[config.mk]
export PLATFORM = asap7
export DESIGN_NAME = ix_unbundle_fifo_flat
export DESIGN_NICKNAME = d
export VERILOG_FILES = /design/src/rtl/ix_unbundle_fifo_pkg.sv /design/src/rtl/ix_unbundle_fifo_if.sv /design/src/rtl/ix_unbundle_fifo_ctrl.sv /design/src/rtl/ix_unbundle_fifo.sv /design/src/flat_wrapper.sv
export SDC_FILE = /design/constraint.sdc
export NUM_CORES = 1
export LEC_CHECK = 0
export BUFFER_PORTS_ARGS = -buffer_cell BUFx2_ASAP7_75t_R
export CORE_ASPECT_RATIO = 0.6
export CORE_MARGIN = 1
export CORE_UTILIZATION = 54
export CORNER = BC
export DETAILED_ROUTE_END_ITERATION = 10
export GPL_TIMING_DRIVEN = 1
export PLACE_DENSITY = 0.84
export SYNTH_ARGS = -nofsm -noshare
export SYNTH_HDL_FRONTEND = slang
export SYNTH_SLANG_ARGS = --single-unit
[constraint.sdc]
# times in ps, capacitances in fF
create_clock -name i_clk -period 210 [get_ports i_clk]
set_input_delay 42 -clock i_clk [delete_from_list [all_inputs] [get_ports i_clk]]
set_output_delay 42 -clock i_clk [all_outputs]
set_load 3 [all_outputs]
[src/rtl/ix_unbundle_fifo_pkg.sv]
// ---------------------------------------------------------------------------
// ix_unbundle_fifo_pkg
// Shared definitions for the decode-to-issue buffer. The layout of the
// 248-bit decoded-instruction bundle lives here as a packed struct, so the
// decode bundler and this queue share one description of the field order.
// Contents:
//   BUNDLE_W      bundle width in bits (248)
//   DEPTH_DEF     default queue depth
//   dec_bundle_t  packed bundle, first member is the MSB
// ---------------------------------------------------------------------------
package ix_unbundle_fifo_pkg;

   localparam int BUNDLE_W  = 248;
   localparam int DEPTH_DEF = 4;

   // Member order is the bit order: pc occupies [247:184], fencei is bit 0.
   typedef struct packed {
      logic [63:0] pc;          // [247:184]
      logic        bp;          // [183]
      logic [1:0]  bp_track;    // [182:181]
      logic [63:0] bt;          // [180:117]
      logic [3:0]  op;          // [116:113]
      logic        option;      // [112]
      logic        truncate;    // [111]
      logic [1:0]  br_type;     // [110:109]
      logic        br_neg;      // [108]
      logic        br_base_src; // [107]
      logic        br_inj_pc;   // [106]
      logic        br_is_call;  // [105]
      logic        br_is_ret;   // [104]
      logic        mem_sign;    // [103]
      logic [1:0]  mem_width;   // [102:101]
      logic [1:0]  csr_op;      // [100:99]
      logic        mret;        // [98]
      logic        intr;        // [97]
      logic [3:0]  cause;       // [96:93]
      logic [2:0]  md_op;       // [92:90]
      logic        muldiv;      // [89]
      logic [2:0]  op_type;     // [88:86]
      logic [1:0]  operand1;    // [85:84]
      logic [1:0]  operand2;    // [83:82]
      logic [63:0] imm;         // [81:18]
      logic        legal;       // [17]
      logic        wb_en;       // [16]
      logic [4:0]  rs1;         // [15:11]
      logic [4:0]  rs2;         // [10:6]
      logic [4:0]  rd;          // [5:1]
      logic        fencei;      // [0]
   } dec_bundle_t;

endpackage

[src/rtl/ix_unbundle_fifo_if.sv]
// ---------------------------------------------------------------------------
// ix_unbundle_fifo_if
// Decode-side push handshake and issue-side head/pop handshake of the
// decode-to-issue buffer.
//   slave  : the buffer (takes dec_*, ix_ready, ix_flush; drives the rest)
//   master : the surrounding pipeline / environment
// Signals:
//   dec_bundle[247:0], dec_valid, dec_ready  decode push handshake
//   ix_valid, ix_ready, ix_flush, ix_count   issue handshake and occupancy
//   ix_<field>                               unpacked head-entry fields
// ---------------------------------------------------------------------------
interface ix_unbundle_fifo_if
   import ix_unbundle_fifo_pkg::*;
#(
   parameter int CNT_W = $clog2(DEPTH_DEF) + 1
);
   logic [BUNDLE_W-1:0] dec_bundle;
   logic                dec_valid;
   logic                dec_ready;
   logic                ix_valid;
   logic                ix_ready;
   logic                ix_flush;
   logic [CNT_W-1:0]    ix_count;
   logic [63:0]         ix_pc;
   logic                ix_bp;
   logic [1:0]          ix_bp_track;
   logic [63:0]         ix_bt;
   logic [3:0]          ix_op;
   logic                ix_option;
   logic                ix_truncate;
   logic [1:0]          ix_br_type;
   logic                ix_br_neg;
   logic                ix_br_base_src;
   logic                ix_br_inj_pc;
   logic                ix_br_is_call;
   logic                ix_br_is_ret;
   logic                ix_mem_sign;
   logic [1:0]          ix_mem_width;
   logic [1:0]          ix_csr_op;
   logic                ix_mret;
   logic                ix_intr;
   logic [3:0]          ix_cause;
   logic [2:0]          ix_md_op;
   logic                ix_muldiv;
   logic [2:0]          ix_op_type;
   logic [1:0]          ix_operand1;
   logic [1:0]          ix_operand2;
   logic [63:0]         ix_imm;
   logic                ix_legal;
   logic                ix_wb_en;
   logic [4:0]          ix_rs1;
   logic [4:0]          ix_rs2;
   logic [4:0]          ix_rd;
   logic                ix_fencei;

   modport slave (
      input  dec_bundle, dec_valid, ix_ready, ix_flush,
      output dec_ready, ix_valid, ix_count,
      output ix_pc, ix_bp, ix_bp_track, ix_bt, ix_op, ix_option, ix_truncate,
      output ix_br_type, ix_br_neg, ix_br_base_src, ix_br_inj_pc,
      output ix_br_is_call, ix_br_is_ret, ix_mem_sign, ix_mem_width,
      output ix_csr_op, ix_mret, ix_intr, ix_cause, ix_md_op, ix_muldiv,
      output ix_op_type, ix_operand1, ix_operand2, ix_imm, ix_legal,
      output ix_wb_en, ix_rs1, ix_rs2, ix_rd, ix_fencei
   );

   modport master (
      output dec_bundle, dec_valid, ix_ready, ix_flush,
      input  dec_ready, ix_valid, ix_count,
      input  ix_pc, ix_bp, ix_bp_track, ix_bt, ix_op, ix_option, ix_truncate,
      input  ix_br_type, ix_br_neg, ix_br_base_src, ix_br_inj_pc,
      input  ix_br_is_call, ix_br_is_ret, ix_mem_sign, ix_mem_width,
      input  ix_csr_op, ix_mret, ix_intr, ix_cause, ix_md_op, ix_muldiv,
      input  ix_op_type, ix_operand1, ix_operand2, ix_imm, ix_legal,
      input  ix_wb_en, ix_rs1, ix_rs2, ix_rd, ix_fencei
   );
endinterface

[src/rtl/ix_unbundle_fifo_ctrl.sv]
// ---------------------------------------------------------------------------
// ix_unbundle_fifo_ctrl
// Generic pointer/occupancy control for a power-of-two circular queue.
// Ports:
//   i_clk, i_rst         clock, synchronous active-high reset
//   i_push_req           producer offers an entry
//   i_pop_req            consumer takes the head entry
//   i_flush              drop all entries on the next edge
//   o_push               write strobe for the storage array (accepted push)
//   o_full, o_empty      occupancy flags, derived from the count register
//   o_wp, o_rp           write / read pointers
//   o_count              occupancy 0..DEPTH
// ---------------------------------------------------------------------------
module ix_unbundle_fifo_ctrl #(
   parameter  int DEPTH = 4,
   parameter  int CNT_W = $clog2(DEPTH) + 1,
   localparam int PTR_W = $clog2(DEPTH)
) (
   input  logic             i_clk,
   input  logic             i_rst,
   input  logic             i_push_req,
   input  logic             i_pop_req,
   input  logic             i_flush,
   output logic             o_push,
   output logic             o_full,
   output logic             o_empty,
   output logic [PTR_W-1:0] o_wp,
   output logic [PTR_W-1:0] o_rp,
   output logic [CNT_W-1:0] o_count
);
   localparam logic [CNT_W-1:0] FULL_CNT = CNT_W'(DEPTH);

   logic [PTR_W-1:0] r_wp;
   logic [PTR_W-1:0] r_rp;
   logic [CNT_W-1:0] r_count;
   logic             w_full;
   logic             w_empty;
   logic             w_push;
   logic             w_pop;

   // Full/empty come from the count, so equal pointers are never ambiguous.
   assign w_full  = (r_count == FULL_CNT);
   assign w_empty = (r_count == '0);

   // Full blocks a push even when a pop happens in the same cycle: this keeps
   // the consumer's ready off the producer's ready path. Flush and reset
   // also cancel the push so the array is never written for a dropped bundle.
   assign w_push = i_push_req && !w_full  && !i_flush && !i_rst;
   assign w_pop  = i_pop_req  && !w_empty && !i_flush && !i_rst;

   // Pointer and occupancy state; reset wins over flush, flush over traffic.
   always_ff @(posedge i_clk) begin
      if (i_rst) begin
         r_wp    <= '0;
         r_rp    <= '0;
         r_count <= '0;
      end else if (i_flush) begin
         r_wp    <= '0;
         r_rp    <= '0;
         r_count <= '0;
      end else begin
         if (w_push) begin
            r_wp <= r_wp + PTR_W'(1);
         end
         if (w_pop) begin
            r_rp <= r_rp + PTR_W'(1);
         end
         case ({w_push, w_pop})
            2'b10:   r_count <= r_count + CNT_W'(1);
            2'b01:   r_count <= r_count - CNT_W'(1);
            default: r_count <= r_count;
         endcase
      end
   end

   assign o_push  = w_push;
   assign o_full  = w_full;
   assign o_empty = w_empty;
   assign o_wp    = r_wp;
   assign o_rp    = r_rp;
   assign o_count = r_count;

endmodule

[src/rtl/ix_unbundle_fifo.sv]
// ---------------------------------------------------------------------------
// ix_unbundle_fifo
// Decode-to-issue buffer: stores decoded-instruction bundles in a small
// circular queue and presents the head entry to issue as unpacked fields.
// Ports:
//   i_clk, i_rst   clock, synchronous active-high reset
//   bus (slave)    dec_bundle/dec_valid/dec_ready push side,
//                  ix_valid/ix_ready/ix_flush/ix_count and ix_<field> head
// All outputs are functions of registers only (count, rp, storage array).
// ---------------------------------------------------------------------------
module ix_unbundle_fifo
   import ix_unbundle_fifo_pkg::*;
#(
   parameter  int DEPTH = DEPTH_DEF,
   parameter  int CNT_W = $clog2(DEPTH) + 1,
   localparam int PTR_W = $clog2(DEPTH)
) (
   input  logic                i_clk,
   input  logic                i_rst,
   ix_unbundle_fifo_if.slave   bus
);
   dec_bundle_t      r_mem [DEPTH];
   logic             w_push;
   logic             w_full;
   logic             w_empty;
   logic [PTR_W-1:0] w_wp;
   logic [PTR_W-1:0] w_rp;
   logic [CNT_W-1:0] w_count;
   dec_bundle_t      w_head;

   ix_unbundle_fifo_ctrl #(
      .DEPTH (DEPTH),
      .CNT_W (CNT_W)
   ) u_ctrl (
      .i_clk      (i_clk),
      .i_rst      (i_rst),
      .i_push_req (bus.dec_valid),
      .i_pop_req  (bus.ix_ready),
      .i_flush    (bus.ix_flush),
      .o_push     (w_push),
      .o_full     (w_full),
      .o_empty    (w_empty),
      .o_wp       (w_wp),
      .o_rp       (w_rp),
      .o_count    (w_count)
   );

   // Bundle storage; contents are kept across flush and reset, only the
   // pointers move, so the head fields stay stable while empty.
   always_ff @(posedge i_clk) begin
      if (w_push) begin
         r_mem[w_wp] <= bus.dec_bundle;
      end
   end

   assign bus.dec_ready = !w_full;
   assign bus.ix_valid  = !w_empty;
   assign bus.ix_count  = w_count;

   // Head entry is read straight from the array: no bypass when empty.
   assign w_head = r_mem[w_rp];

   assign bus.ix_pc          = w_head.pc;
   assign bus.ix_bp          = w_head.bp;
   assign bus.ix_bp_track    = w_head.bp_track;
   assign bus.ix_bt          = w_head.bt;
   assign bus.ix_op          = w_head.op;
   assign bus.ix_option      = w_head.option;
   assign bus.ix_truncate    = w_head.truncate;
   assign bus.ix_br_type     = w_head.br_type;
   assign bus.ix_br_neg      = w_head.br_neg;
   assign bus.ix_br_base_src = w_head.br_base_src;
   assign bus.ix_br_inj_pc   = w_head.br_inj_pc;
   assign bus.ix_br_is_call  = w_head.br_is_call;
   assign bus.ix_br_is_ret   = w_head.br_is_ret;
   assign bus.ix_mem_sign    = w_head.mem_sign;
   assign bus.ix_mem_width   = w_head.mem_width;
   assign bus.ix_csr_op      = w_head.csr_op;
   assign bus.ix_mret        = w_head.mret;
   assign bus.ix_intr        = w_head.intr;
   assign bus.ix_cause       = w_head.cause;
   assign bus.ix_md_op       = w_head.md_op;
   assign bus.ix_muldiv      = w_head.muldiv;
   assign bus.ix_op_type     = w_head.op_type;
   assign bus.ix_operand1    = w_head.operand1;
   assign bus.ix_operand2    = w_head.operand2;
   assign bus.ix_imm         = w_head.imm;
   assign bus.ix_legal       = w_head.legal;
   assign bus.ix_wb_en       = w_head.wb_en;
   assign bus.ix_rs1         = w_head.rs1;
   assign bus.ix_rs2         = w_head.rs2;
   assign bus.ix_rd          = w_head.rd;
   assign bus.ix_fencei      = w_head.fencei;

endmodule

[src/flat_wrapper.sv]
// flat-port wrapper written by rule: the top's interface ports become plain ports
module ix_unbundle_fifo_flat import ix_unbundle_fifo_pkg::*;
#(
   parameter  int DEPTH = DEPTH_DEF,
   parameter  int CNT_W = $clog2(DEPTH) + 1,
   localparam int PTR_W = $clog2(DEPTH)
)
  (i_clk, i_rst, bus_dec_bundle, bus_dec_valid, bus_ix_ready, bus_ix_flush, bus_dec_ready, bus_ix_valid, bus_ix_count, bus_ix_pc, bus_ix_bp, bus_ix_bp_track, bus_ix_bt, bus_ix_op, bus_ix_option, bus_ix_truncate, bus_ix_br_type, bus_ix_br_neg, bus_ix_br_base_src, bus_ix_br_inj_pc, bus_ix_br_is_call, bus_ix_br_is_ret, bus_ix_mem_sign, bus_ix_mem_width, bus_ix_csr_op, bus_ix_mret, bus_ix_intr, bus_ix_cause, bus_ix_md_op, bus_ix_muldiv, bus_ix_op_type, bus_ix_operand1, bus_ix_operand2, bus_ix_imm, bus_ix_legal, bus_ix_wb_en, bus_ix_rs1, bus_ix_rs2, bus_ix_rd, bus_ix_fencei);
  ix_unbundle_fifo_if #(.CNT_W(CNT_W)) bus_i ();
  input  logic i_clk;
  input  logic i_rst;
  input wire logic [$bits(bus_i.dec_bundle)-1:0] bus_dec_bundle;
  input wire logic [$bits(bus_i.dec_valid)-1:0] bus_dec_valid;
  input wire logic [$bits(bus_i.ix_ready)-1:0] bus_ix_ready;
  input wire logic [$bits(bus_i.ix_flush)-1:0] bus_ix_flush;
  output wire logic [$bits(bus_i.dec_ready)-1:0] bus_dec_ready;
  output wire logic [$bits(bus_i.ix_valid)-1:0] bus_ix_valid;
  output wire logic [$bits(bus_i.ix_count)-1:0] bus_ix_count;
  output wire logic [$bits(bus_i.ix_pc)-1:0] bus_ix_pc;
  output wire logic [$bits(bus_i.ix_bp)-1:0] bus_ix_bp;
  output wire logic [$bits(bus_i.ix_bp_track)-1:0] bus_ix_bp_track;
  output wire logic [$bits(bus_i.ix_bt)-1:0] bus_ix_bt;
  output wire logic [$bits(bus_i.ix_op)-1:0] bus_ix_op;
  output wire logic [$bits(bus_i.ix_option)-1:0] bus_ix_option;
  output wire logic [$bits(bus_i.ix_truncate)-1:0] bus_ix_truncate;
  output wire logic [$bits(bus_i.ix_br_type)-1:0] bus_ix_br_type;
  output wire logic [$bits(bus_i.ix_br_neg)-1:0] bus_ix_br_neg;
  output wire logic [$bits(bus_i.ix_br_base_src)-1:0] bus_ix_br_base_src;
  output wire logic [$bits(bus_i.ix_br_inj_pc)-1:0] bus_ix_br_inj_pc;
  output wire logic [$bits(bus_i.ix_br_is_call)-1:0] bus_ix_br_is_call;
  output wire logic [$bits(bus_i.ix_br_is_ret)-1:0] bus_ix_br_is_ret;
  output wire logic [$bits(bus_i.ix_mem_sign)-1:0] bus_ix_mem_sign;
  output wire logic [$bits(bus_i.ix_mem_width)-1:0] bus_ix_mem_width;
  output wire logic [$bits(bus_i.ix_csr_op)-1:0] bus_ix_csr_op;
  output wire logic [$bits(bus_i.ix_mret)-1:0] bus_ix_mret;
  output wire logic [$bits(bus_i.ix_intr)-1:0] bus_ix_intr;
  output wire logic [$bits(bus_i.ix_cause)-1:0] bus_ix_cause;
  output wire logic [$bits(bus_i.ix_md_op)-1:0] bus_ix_md_op;
  output wire logic [$bits(bus_i.ix_muldiv)-1:0] bus_ix_muldiv;
  output wire logic [$bits(bus_i.ix_op_type)-1:0] bus_ix_op_type;
  output wire logic [$bits(bus_i.ix_operand1)-1:0] bus_ix_operand1;
  output wire logic [$bits(bus_i.ix_operand2)-1:0] bus_ix_operand2;
  output wire logic [$bits(bus_i.ix_imm)-1:0] bus_ix_imm;
  output wire logic [$bits(bus_i.ix_legal)-1:0] bus_ix_legal;
  output wire logic [$bits(bus_i.ix_wb_en)-1:0] bus_ix_wb_en;
  output wire logic [$bits(bus_i.ix_rs1)-1:0] bus_ix_rs1;
  output wire logic [$bits(bus_i.ix_rs2)-1:0] bus_ix_rs2;
  output wire logic [$bits(bus_i.ix_rd)-1:0] bus_ix_rd;
  output wire logic [$bits(bus_i.ix_fencei)-1:0] bus_ix_fencei;
  assign bus_i.dec_bundle = bus_dec_bundle;
  assign bus_i.dec_valid = bus_dec_valid;
  assign bus_i.ix_ready = bus_ix_ready;
  assign bus_i.ix_flush = bus_ix_flush;
  assign bus_dec_ready = bus_i.dec_ready;
  assign bus_ix_valid = bus_i.ix_valid;
  assign bus_ix_count = bus_i.ix_count;
  assign bus_ix_pc = bus_i.ix_pc;
  assign bus_ix_bp = bus_i.ix_bp;
  assign bus_ix_bp_track = bus_i.ix_bp_track;
  assign bus_ix_bt = bus_i.ix_bt;
  assign bus_ix_op = bus_i.ix_op;
  assign bus_ix_option = bus_i.ix_option;
  assign bus_ix_truncate = bus_i.ix_truncate;
  assign bus_ix_br_type = bus_i.ix_br_type;
  assign bus_ix_br_neg = bus_i.ix_br_neg;
  assign bus_ix_br_base_src = bus_i.ix_br_base_src;
  assign bus_ix_br_inj_pc = bus_i.ix_br_inj_pc;
  assign bus_ix_br_is_call = bus_i.ix_br_is_call;
  assign bus_ix_br_is_ret = bus_i.ix_br_is_ret;
  assign bus_ix_mem_sign = bus_i.ix_mem_sign;
  assign bus_ix_mem_width = bus_i.ix_mem_width;
  assign bus_ix_csr_op = bus_i.ix_csr_op;
  assign bus_ix_mret = bus_i.ix_mret;
  assign bus_ix_intr = bus_i.ix_intr;
  assign bus_ix_cause = bus_i.ix_cause;
  assign bus_ix_md_op = bus_i.ix_md_op;
  assign bus_ix_muldiv = bus_i.ix_muldiv;
  assign bus_ix_op_type = bus_i.ix_op_type;
  assign bus_ix_operand1 = bus_i.ix_operand1;
  assign bus_ix_operand2 = bus_i.ix_operand2;
  assign bus_ix_imm = bus_i.ix_imm;
  assign bus_ix_legal = bus_i.ix_legal;
  assign bus_ix_wb_en = bus_i.ix_wb_en;
  assign bus_ix_rs1 = bus_i.ix_rs1;
  assign bus_ix_rs2 = bus_i.ix_rs2;
  assign bus_ix_rd = bus_i.ix_rd;
  assign bus_ix_fencei = bus_i.ix_fencei;
  ix_unbundle_fifo #(.DEPTH(DEPTH), .CNT_W(CNT_W)) u_core (.i_clk(i_clk), .i_rst(i_rst), .bus(bus_i));
endmodule
---- Yosys cells after proc, flatten, opt, wreduce, memory -nomap -nowiden ----
Memories as Yosys holds them, arrays and structs flattened. A register that Yosys moved wholly into a read port is not among the register bits.
Cells that the tools add are included.
Widths: inputs -> output; s select.
operators by class
  mux-type cells .......................... 5
  equality and inequality tests ........... 3
  reduce and logical (&&, ||, !) cells .... 13
  $add $sub $neg .......................... 4
operators with widths
  operator             count
  $logic_and 1x1->1    6
  $pmux 3 s2           1
  $add 2x1->2 const B  2
  $logic_not 1->1      4
  $mux 2               2
  $add 3x1->3 const B  1
  $eq 3x3->1 const B   1
  $logic_not 3->1      1
  $sub 3x1->3 const B  1
  $eq 2x1->1 const B   1
  $eq 2x2->1 const B   1
  $mux 1               2
  $reduce_bool 2->1    1
  $reduce_or 2->1      1
word-level totals
  memories ................................ 1
  register bits ........................... 7
  output and inout port bits .............. 253
  logic and storage cells ................. 29
  memory bits (writable) .................. 992
memories
  name          depth  bits a word  rd ports  clocked after Yosys merged registers in  wr ports  RTL line                text
  u_core.r_mem  4      248          1         1                                        1         ix_unbundle_fifo.sv:22  dec_bundle_t r_mem [DEPTH];

---- Longest topological paths before layout ----
Gate-level depths: netlist of the first run.
  depth after elaboration ................. 7
  depth in mapped cells ................... 7

---- Cells and area by module ----
From an unflattened synthesis of the first run, not the netlist that was laid out.
second synthesis, totals
  cell total of the unflattened synthesis .. 5,544
  area total of the unflattened synthesis .. 682.096 µm²
modules (own cells, without submodules)
  module                 instances  sequential area each (µm²)  area each (µm²)  cells an instance
  ix_unbundle_fifo       1          289.267                     675.346          5,492
  ix_unbundle_fifo_ctrl  1          2.041                       6.751            52

---- Worst setup path before layout of the first run ----
OpenSTA, ideal clock, no wires.
  path kind ............................... reg2out
  start point ............................. register (tool-made name)
  end point ............................... output bus_ix_bp
  required time ........................... 168.0 ps
  path buffers ............................ 4
  setup slack ............................. -6.7 ps
  arrival ................................. 174.7 ps
  stages on the path, launching flop included .. 8
  cell sequence ........................... DFFHQNx1 > BUFx2 > BUFx2 > BUFx2 > BUFx2 > NAND2x1 > OA211x2 > AO21x1
RTL lines
  element           RTL line            text
  end: declaration  flat_wrapper.sv:20  output wire logic [$bits(bus_i.ix_bp)-1:0] bus_ix_bp;

==> summary.txt, run 1 <==
Wire length on M4: 3.30 mm
Status: complete, but fails checks
Internal power of the cells: 13.5 mW
Insertion delay to the later sink of the worst-skew pair: 74 ps
X dimension of the die: 47.7 µm
Clk root buf: BUFx16f_ASAP7_75t_R
Critical path data arrival time: 280 ps
Drc violations: 0
Number of hold violations in the final report: 0
Overflow left after global routing: 0
Commonest register cell after synthesis: DFFHQNx1_ASAP7_75t_R
Final WS setup: -112 ps
Number of failing setup endpoints in the final timing report: 557
Violated checks: setup timing
Detail Route M3 WL: 9.12 mm
Initial DRT Pass Iterations: 5
Worst slack at placement: -30.6 ps
Count of synthesis-stage warnings from yosys: 1
Syn_nets: 5817
Utilization after layout: 65.6%
Number of flip-flops and latches in the synthesized netlist: 1001
Initial drt markers: 1726
Gr usage total: 15.4%
Highest Clock Rate: 3110 MHz
Synth-to-Final Area Change: 20.6%
Final routed wirelength across all metal layers: 19.3 mm
Detailed-placement wirelength estimate: 11.8 mm
Area share of the largest cell type after synthesis: 43.1%
Fraction of layout instances using a drive strength above 1: 32.5%
CP max FO: 35
Leakage power figure: 596 nW
DIE AREA: 1400 µm²
Count of buffers from port buffering: 505
Share of total power consumed by net switching: 25.3%
Top post-synthesis cells by area: DFFHQNx1_ASAP7_75t_R 43%, AO21x1_ASAP7_75t_R 16%, BUFx2_ASAP7_75t_R 5.5%
Post-Route Skew: 9.04 ps
DIE HEIGHT: 29.4 µm
Final #Nets: 6856
Area of the core: 1240 µm²
N_diodes: 0
Number of I/O pins: 506
Most numerous cell types in the synthesized netlist: 1242 x AO21x1_ASAP7_75t_R, 1001 x DFFHQNx1_ASAP7_75t_R, 752 x INVx1_ASAP7_75t_R
Via density per instance: 8.40
Gate count after technology mapping: 5564
Count of H-tree levels built during CTS: 2
Initial Util: 54.4%
Floorplan row count: 101
Post-DRT Antenna Nets: 0
Logic gate share of total power: 17.9%
Number of distinct library cells after synthesis: 25
Sum of routed wire segments on M2: 6.09 mm
Classification of the worst-slack hold path: primary input to flip-flop
Proportion of register bits with asynchronous set or reset after synthesis: 0%
Via count of the first global-routing pass: 50940
Number of clock sinks seen by CTS: 1001
Category of the worst setup path capture point: primary output
Worst Setup Start Kind: flip-flop
RSZ-0062 raised after global routing: yes
TritonCTS clock tree: done
PwrDens: 22200 nW/µm²
Avg Inst Size Synth: 0.122 µm²
Crit path required time: 168 ps
Cell accounting for the most synthesized area: DFFHQNx1_ASAP7_75t_R
Seq pwr share: 46.5%
Mapped cell area: 677 µm²
First-pass GRT wire length: 28.2 mm
Maximum number of pins on one net before global-route repair: 96
Total net switching power: 4.59 mW
Sequential fraction of the synthesis area: 43.1%
Critical Setup Path Class: flip-flop to primary output
Placer congestion estimate: 0.578
Period minus WS final: 322 ps
Worst IR drop on VDD: 0.0143 V
WL/cell: 2.80 µm
Total clock buffers created by CTS: 47
Slew Limit Headroom: 21.6%
Clock Tree Buf Depth: 3
Total number of vias: 57928
Clk network pwr share: 35.7%
Max Cap Violations: 0
Clock-pin slew reported for the worst setup and hold paths after clock tree synthesis: 19 ps
Final period utilization: 153%
Transition time at the pin with the least slew margin: 251 ps
Slew Viols, Final: 0
Most used standard cell by instance count after synthesis: AO21x1_ASAP7_75t_R
[metal layers]
metal | GRT usage (%) | vias to the layer above | share of wire (%)
M6 | 0.0304 | 4 | 0.031
M2 | 36.8 | 30191 | 32
M5 | 3.38 | 16 | 3.9
M3 | 31.0 | 5935 | 47
M4 | 4.22 | 776 | 17
M7 | 0 | - | 0
M1 | - | 21006 | -
[power groups by stage]
stage | clock network, mW | logic (mW) | registers [mW]
6_report | 6.46 | 3.24 | 8.42
5_1_grt | 6.63 | 3.35 | 8.44
2_1_floorplan | 0 | 2.04 | 8.64
4_1_cts | 6.43 | 3.14 | 8.43
3_3_place_gp | 0 | 2.84 | 8.66
3_5_place_dp | 0 | 2.87 | 8.67
[cell usage in the layout, fill, tap and decap left out, types with 2 or more instances in the layout]
cell and n:
AND4x1_ASAP7_75t_R 248, AO21x2_ASAP7_75t_R 5, AO21x1_ASAP7_75t_R 1237, OA21x2_ASAP7_75t_R 253, BUFx4f_ASAP7_75t_R 19, BUFx6f_ASAP7_75t_R 186
AND2x4_ASAP7_75t_R 3, BUFx16f_ASAP7_75t_R 12, BUFx3_ASAP7_75t_R 223, OA211x2_ASAP7_75t_R 248, CKINVDCx11_ASAP7_75t_R 2, OR3x1_ASAP7_75t_R 5
INVx1_ASAP7_75t_R 750, DFFHQNx3_ASAP7_75t_R 4, BUFx12f_ASAP7_75t_R 48, OR4x1_ASAP7_75t_R 248, AND3x1_ASAP7_75t_R 252, INVx6_ASAP7_75t_R 2
AOI21x1_ASAP7_75t_R 250, BUFx2_ASAP7_75t_R 1055, NAND2x2_ASAP7_75t_R 5, AND2x2_ASAP7_75t_R 3, NOR2x2_ASAP7_75t_R 4, INVx3_ASAP7_75t_R 8
BUFx10_ASAP7_75t_R 3, BUFx12_ASAP7_75t_R 9, NOR2x1_ASAP7_75t_R 245, DFFHQNx1_ASAP7_75t_R 997, BUFx24_ASAP7_75t_R 54, NAND2x1_ASAP7_75t_R 245
[per-stage QoR]
step / instance area (µm²) / total power, mW / setup TNS [ps] / instances / hold WS [ps]
2_1_floorplan: 677 / 10.7 / -104 / 5564 / 43.8
3_3_place_gp: 724 / 11.5 / -15181 / 6115 / 44.6
3_5_place_dp: 724 / 11.5 / -15718 / 6115 / 44.6
4_1_cts: 803 / 18.0 / -26024 / 6851 / 0.0191
5_1_grt: 816 / 18.4 / -33745 / 6895 / 2.47
6_report: 816 / 18.1 / -28291 / 6895 / 5.71
[worst max-delay path, cell delays in order (launching register included)]
cell,delay [ps]
DFFHQNx3_ASAP7_75t_R,61
BUFx6f_ASAP7_75t_R,23
BUFx10_ASAP7_75t_R,24
OA211x2_ASAP7_75t_R,36
AO21x1_ASAP7_75t_R,19
BUFx2_ASAP7_75t_R,19
[worst paths after layout]
kind	to	start	cells after the start	slack, ps
worst max-delay path	bus_ix_pc[56]	flip-flop	5	-112
worst min-delay path	u_core.r_mem[1][183]$_DFFE_PP_	bus_dec_bundle[183]	4	6
worst max register to register	u_core.r_mem[1][82]$_DFFE_PP_	u_core.u_ctrl.o_wp[0]$_SDFFE_PP0P_	4	-38
worst min register to register	u_core.r_mem[0][210]$_DFFE_PP_	u_core.r_mem[0][210]$_DFFE_PP_	2	45
[sequential cells by signal, summed over array words and instances (netlist names), named ones only]
register,cells
u_core.r_mem,992
u_core.u_ctrl.o_count,3
u_core.u_ctrl.o_rp,2
u_core.u_ctrl.o_wp,2
[timing repair]
action,4_1_cts,5_1_grt
pin swaps,3,9
endpoints found under the hold margin,977,0
setup buffers,5,14
gates resized for setup,46,219
hold buffers,637,0
endpoints found under the setup margin,271,888
gates cloned,6,31
[layout make-up]
| class | instances | area (µm²) |
|---|---|---|
| clock buffer | 73 | 26.0 |
| multi-input combinational | 3262 | 312 |
| clock inverter | 15 | 2.81 |
| tap | 253 | 7.38 |
| fill | 5183 | 428 |
| inverter | 753 | 33.0 |
| timing repair buffer | 1538 | 143 |
| sequential | 1001 | 292 |
[cell families after synthesis]
| family | count (synthesis) | synth area share, % |
|---|---|---|
| AOI/OAI and AO/OA | 1997 | 28.6 |
| buffers and inverters | 1301 | 10.9 |
| and+or+nand+nor | 1263 | 17.4 |
| DFF | 1001 | 43.1 |
| xor gates and xnor gates | 2 | 0.0474 |
Power figures use the tool's default switching activity.
==> inputs of run 2 (changes only) <==
--- a/config.mk
+++ b/config.mk
@@ -8,11 +8,12 @@
 export BUFFER_PORTS_ARGS = -buffer_cell BUFx2_ASAP7_75t_R
 export CORE_ASPECT_RATIO = 0.6
 export CORE_MARGIN = 1
-export CORE_UTILIZATION = 54
+export CORE_UTILIZATION = 64
 export CORNER = BC
+export CTS_CLUSTER_SIZE = 40
 export DETAILED_ROUTE_END_ITERATION = 10
 export GPL_TIMING_DRIVEN = 1
-export PLACE_DENSITY = 0.84
+export PLACE_DENSITY = 0.93
 export SYNTH_ARGS = -nofsm -noshare
 export SYNTH_HDL_FRONTEND = slang
 export SYNTH_SLANG_ARGS = --single-unit
==> constraint.sdc (replaced) <==
# times in ps, capacitances in fF
create_clock -name i_clk -period 420 [get_ports i_clk]
set_input_delay 84 -clock i_clk [delete_from_list [all_inputs] [get_ports i_clk]]
set_output_delay 84 -clock i_clk [all_outputs]
set_load 3 [all_outputs]
==> run 2 against run 1 <==
The run ends with slew limit unresolved. First-iteration DRC count rose by 0.87%. Wire length fell by 16%. Worst hold slack improved by 9.2 ps. Power fell by 55%. Setup slack improved by 110 ps. Sequential power fell by 50%. Clock power fell by 60%. Combinational power fell by 56%. Critical path depth fell by 2.
==> summary.txt, run 2 (synthesized netlist as in run 1, its figures left out) <==
Total net switching power: 2.17 mW (-53%)
Critical Setup Path Class: flip-flop to primary output
Floorplan row count: 92 (-8.9%)
Clk root buf: BUFx8_ASAP7_75t_R
Clock-pin slew reported for the worst setup and hold paths after clock tree synthesis: 24 ps (+5 ps)
DIE AREA: 1200 µm² (-15%)
Fraction of layout instances using a drive strength above 1: 21.4% (-11 points)
Worst Setup Start Kind: flip-flop
PwrDens: 11400 nW/µm² (-48%)
Number of clock sinks seen by CTS: 1001 (unchanged)
Status: complete, but fails checks
Classification of the worst-slack hold path: primary input to flip-flop
First-pass GRT wire length: 24.7 mm (-12%)
Crit path required time: 336 ps (+168 ps)
TritonCTS clock tree: done
Instance area after placement: 695 µm² (-4.0%)
Initial DRT Pass Iterations: 6 (+1)
Critical path data arrival time: 333 ps (+54 ps)
Initial Util: 65.0% (+11 points)
Via count of the first global-routing pass: 46282 (-9.1%)
CP max FO: 97 (+180%)
Total number of vias: 51822 (-11%)
Leakage power figure: 471 nW (-21%)
Max Cap Violations: 0 (unchanged)
DIE HEIGHT: 27.2 µm (-7.6%)
Commonest cells after routing, fill and taps aside: 1242 x AO21x1_ASAP7_75t_R, 997 x DFFHQNx1_ASAP7_75t_R, 750 x INVx1_ASAP7_75t_R
Via density per instance: 8.71 (+3.6%)
Final routed wirelength across all metal layers: 16.2 mm (-16%)
Total clock buffers created by CTS: 45 (-4.3%)
Post-Route Skew: 6.12 ps (-2.91 ps)
Drc violations: 0 (unchanged)
Transition time at the pin with the least slew margin: 347 ps (+96.5 ps)
Number of failing setup endpoints in the final timing report: 0 (-100%)
Placer congestion estimate: 0.575 (-0.59%)
Count of H-tree levels built during CTS: 2 (unchanged)
Initial drt markers: 1741 (+0.87%)
Seq pwr share: 51.4% (+4.9 points)
Period minus WS final: 417 ps
Most common cell after layout, fill and taps aside: AO21x1_ASAP7_75t_R
Category of the worst setup path capture point: primary output
Register name with the most flops: u_core.r_mem
Clock Tree Buf Depth: 3 (unchanged)
Overflow left after global routing: 0 (unchanged)
Violated checks: slew limit
N_diodes: 0 (unchanged)
Final period utilization: 99.3%
Sum of routed wire segments on M2: 5.03 mm (-17%)
Detailed-placement wirelength estimate: 9.87 mm (-16%)
Detail Route M3 WL: 7.72 mm (-15%)
Highest Clock Rate: 2400 MHz
Synth-to-Final Area Change: 5.81%
X dimension of the die: 44.0 µm (-7.8%)
Post-DRT Antenna Nets: 0 (unchanged)
Slew Limit Headroom: -8.53% (-30 points)
Flip-flop count of the largest register, all copies and words added: 992 (unchanged)
Maximum number of pins on one net before global-route repair: 142 (+48%)
Slew Viols, Final: 54 (+54)
Share of total power consumed by net switching: 26.5% (+1.1 points)
Count of buffers from port buffering: 505 (unchanged)
Number of I/O pins: 506 (unchanged)
Worst IR drop on VDD: 0.00568 V (-60%)
Logic gate share of total power: 17.2% (-0.7 points)
Insertion delay to the later sink of the worst-skew pair: 77 ps (+2 ps)
Gr usage total: 15.6% (+0.20 points)
Wire length on M4: 2.65 mm (-20%)
Final-layout setup total negative slack: 0 ps (+28291 ps)
RSZ-0062 raised after global routing: no
WL/cell: 2.73 µm (-2.4%)
Number of hold buffers added after cts: 0 (-100%)
Clk network pwr share: 31.4% (-4.3 points)
Internal power of the cells: 6.02 mW (-55%)
Number of hold violations in the final report: 0 (unchanged)
Area of the core: 1040 µm² (-16%)
Final #Nets: 5939 (-13%)
Post-route cell area: 716 µm² (-12%)
[run 2: cell count changes in the layout (fill, tap and decap cells not counted), moves of 8 or more]
cell	previous run	this run
BUFx16f_ASAP7_75t_R	12	42
BUFx2_ASAP7_75t_R	1055	512
BUFx4f_ASAP7_75t_R	19	4
BUFx12_ASAP7_75t_R	9	1
BUFx6f_ASAP7_75t_R	186	50
BUFx3_ASAP7_75t_R	223	63
BUFx12f_ASAP7_75t_R	48	0
BUFx24_ASAP7_75t_R	54	12
[run 2: final timing paths]
kind	from	endpoint	slack, ps	cells after the start
worst min register to register	u_core.r_mem[0][99]$_DFFE_PP_	u_core.r_mem[0][99]$_DFFE_PP_	45	2
worst max register to register	u_core.u_ctrl.o_wp[1]$_SDFFE_PP0P_	u_core.r_mem[3][101]$_DFFE_PP_	79	4
worst max-delay path	flip-flop	bus_ix_bt[28]	3	3
worst min-delay path	bus_dec_bundle[46]	u_core.r_mem[2][46]$_DFFE_PP_	15	2
[run 2: per-layer routing]
layer	vias up	global-route usage (%)	part of all wire (%)
M7	-	0	0.018
M6	2	0	0.018
M5	10	4.68	5.2
M4	637	3.68	16
M3	5022	31.5	47
M2	26983	36.5	31
M1	19168	-	-
[run 2: worst max-delay path, stage by stage (launching register included)]
cell and delay, ps:
DFFHQNx3_ASAP7_75t_R 58, BUFx6f_ASAP7_75t_R 26, AO21x1_ASAP7_75t_R 55, BUFx2_ASAP7_75t_R 20
[run 2: power groups by stage]
stage	registers, mW	clock network [mW]	logic [mW]
after floorplan	4.32	0	1.02
after global routing	4.21	2.65	1.46
final	4.20	2.57	1.41
after global placement	4.33	0	1.38
after detailed placement	4.34	0	1.39
after CTS	4.21	2.56	1.40
[run 2: what timing repair did]
item,4_1_cts,5_1_grt
resized for setup,0,0
endpoints found under the setup margin,0,17
setup buffers,0,7
[run 2: cell type report]
cell class / count / area (µm²)
fillers: 4689 / 325
multi-input cells: 3262 / 312
flip-flops and latches: 1001 / 292
repair buffers: 623 / 51.8
inverters: 753 / 33.0
clock buffers: 66 / 18.6
well taps: 231 / 6.74
clock inverters: 16 / 2.01
[run 2: stage by stage]
stage | hold slack, ps | power (mW) | utilization [%] | std cells | setup slack (ps)
6_report | 14.9 | 8.19 | 68.8 | 5952 | 2.84
5_1_grt | 12.0 | 8.33 | 68.8 | 5952 | 1.94
4_1_cts | 8.07 | 8.18 | 68.7 | 5945 | 12.5
3_5_place_dp | 44.7 | 5.73 | 66.7 | 5863 | 98.0
2_1_floorplan | 43.8 | 5.34 | - | 5564 | 161
3_3_place_gp | 44.6 | 5.71 | 66.7 | 5863 | 97.5
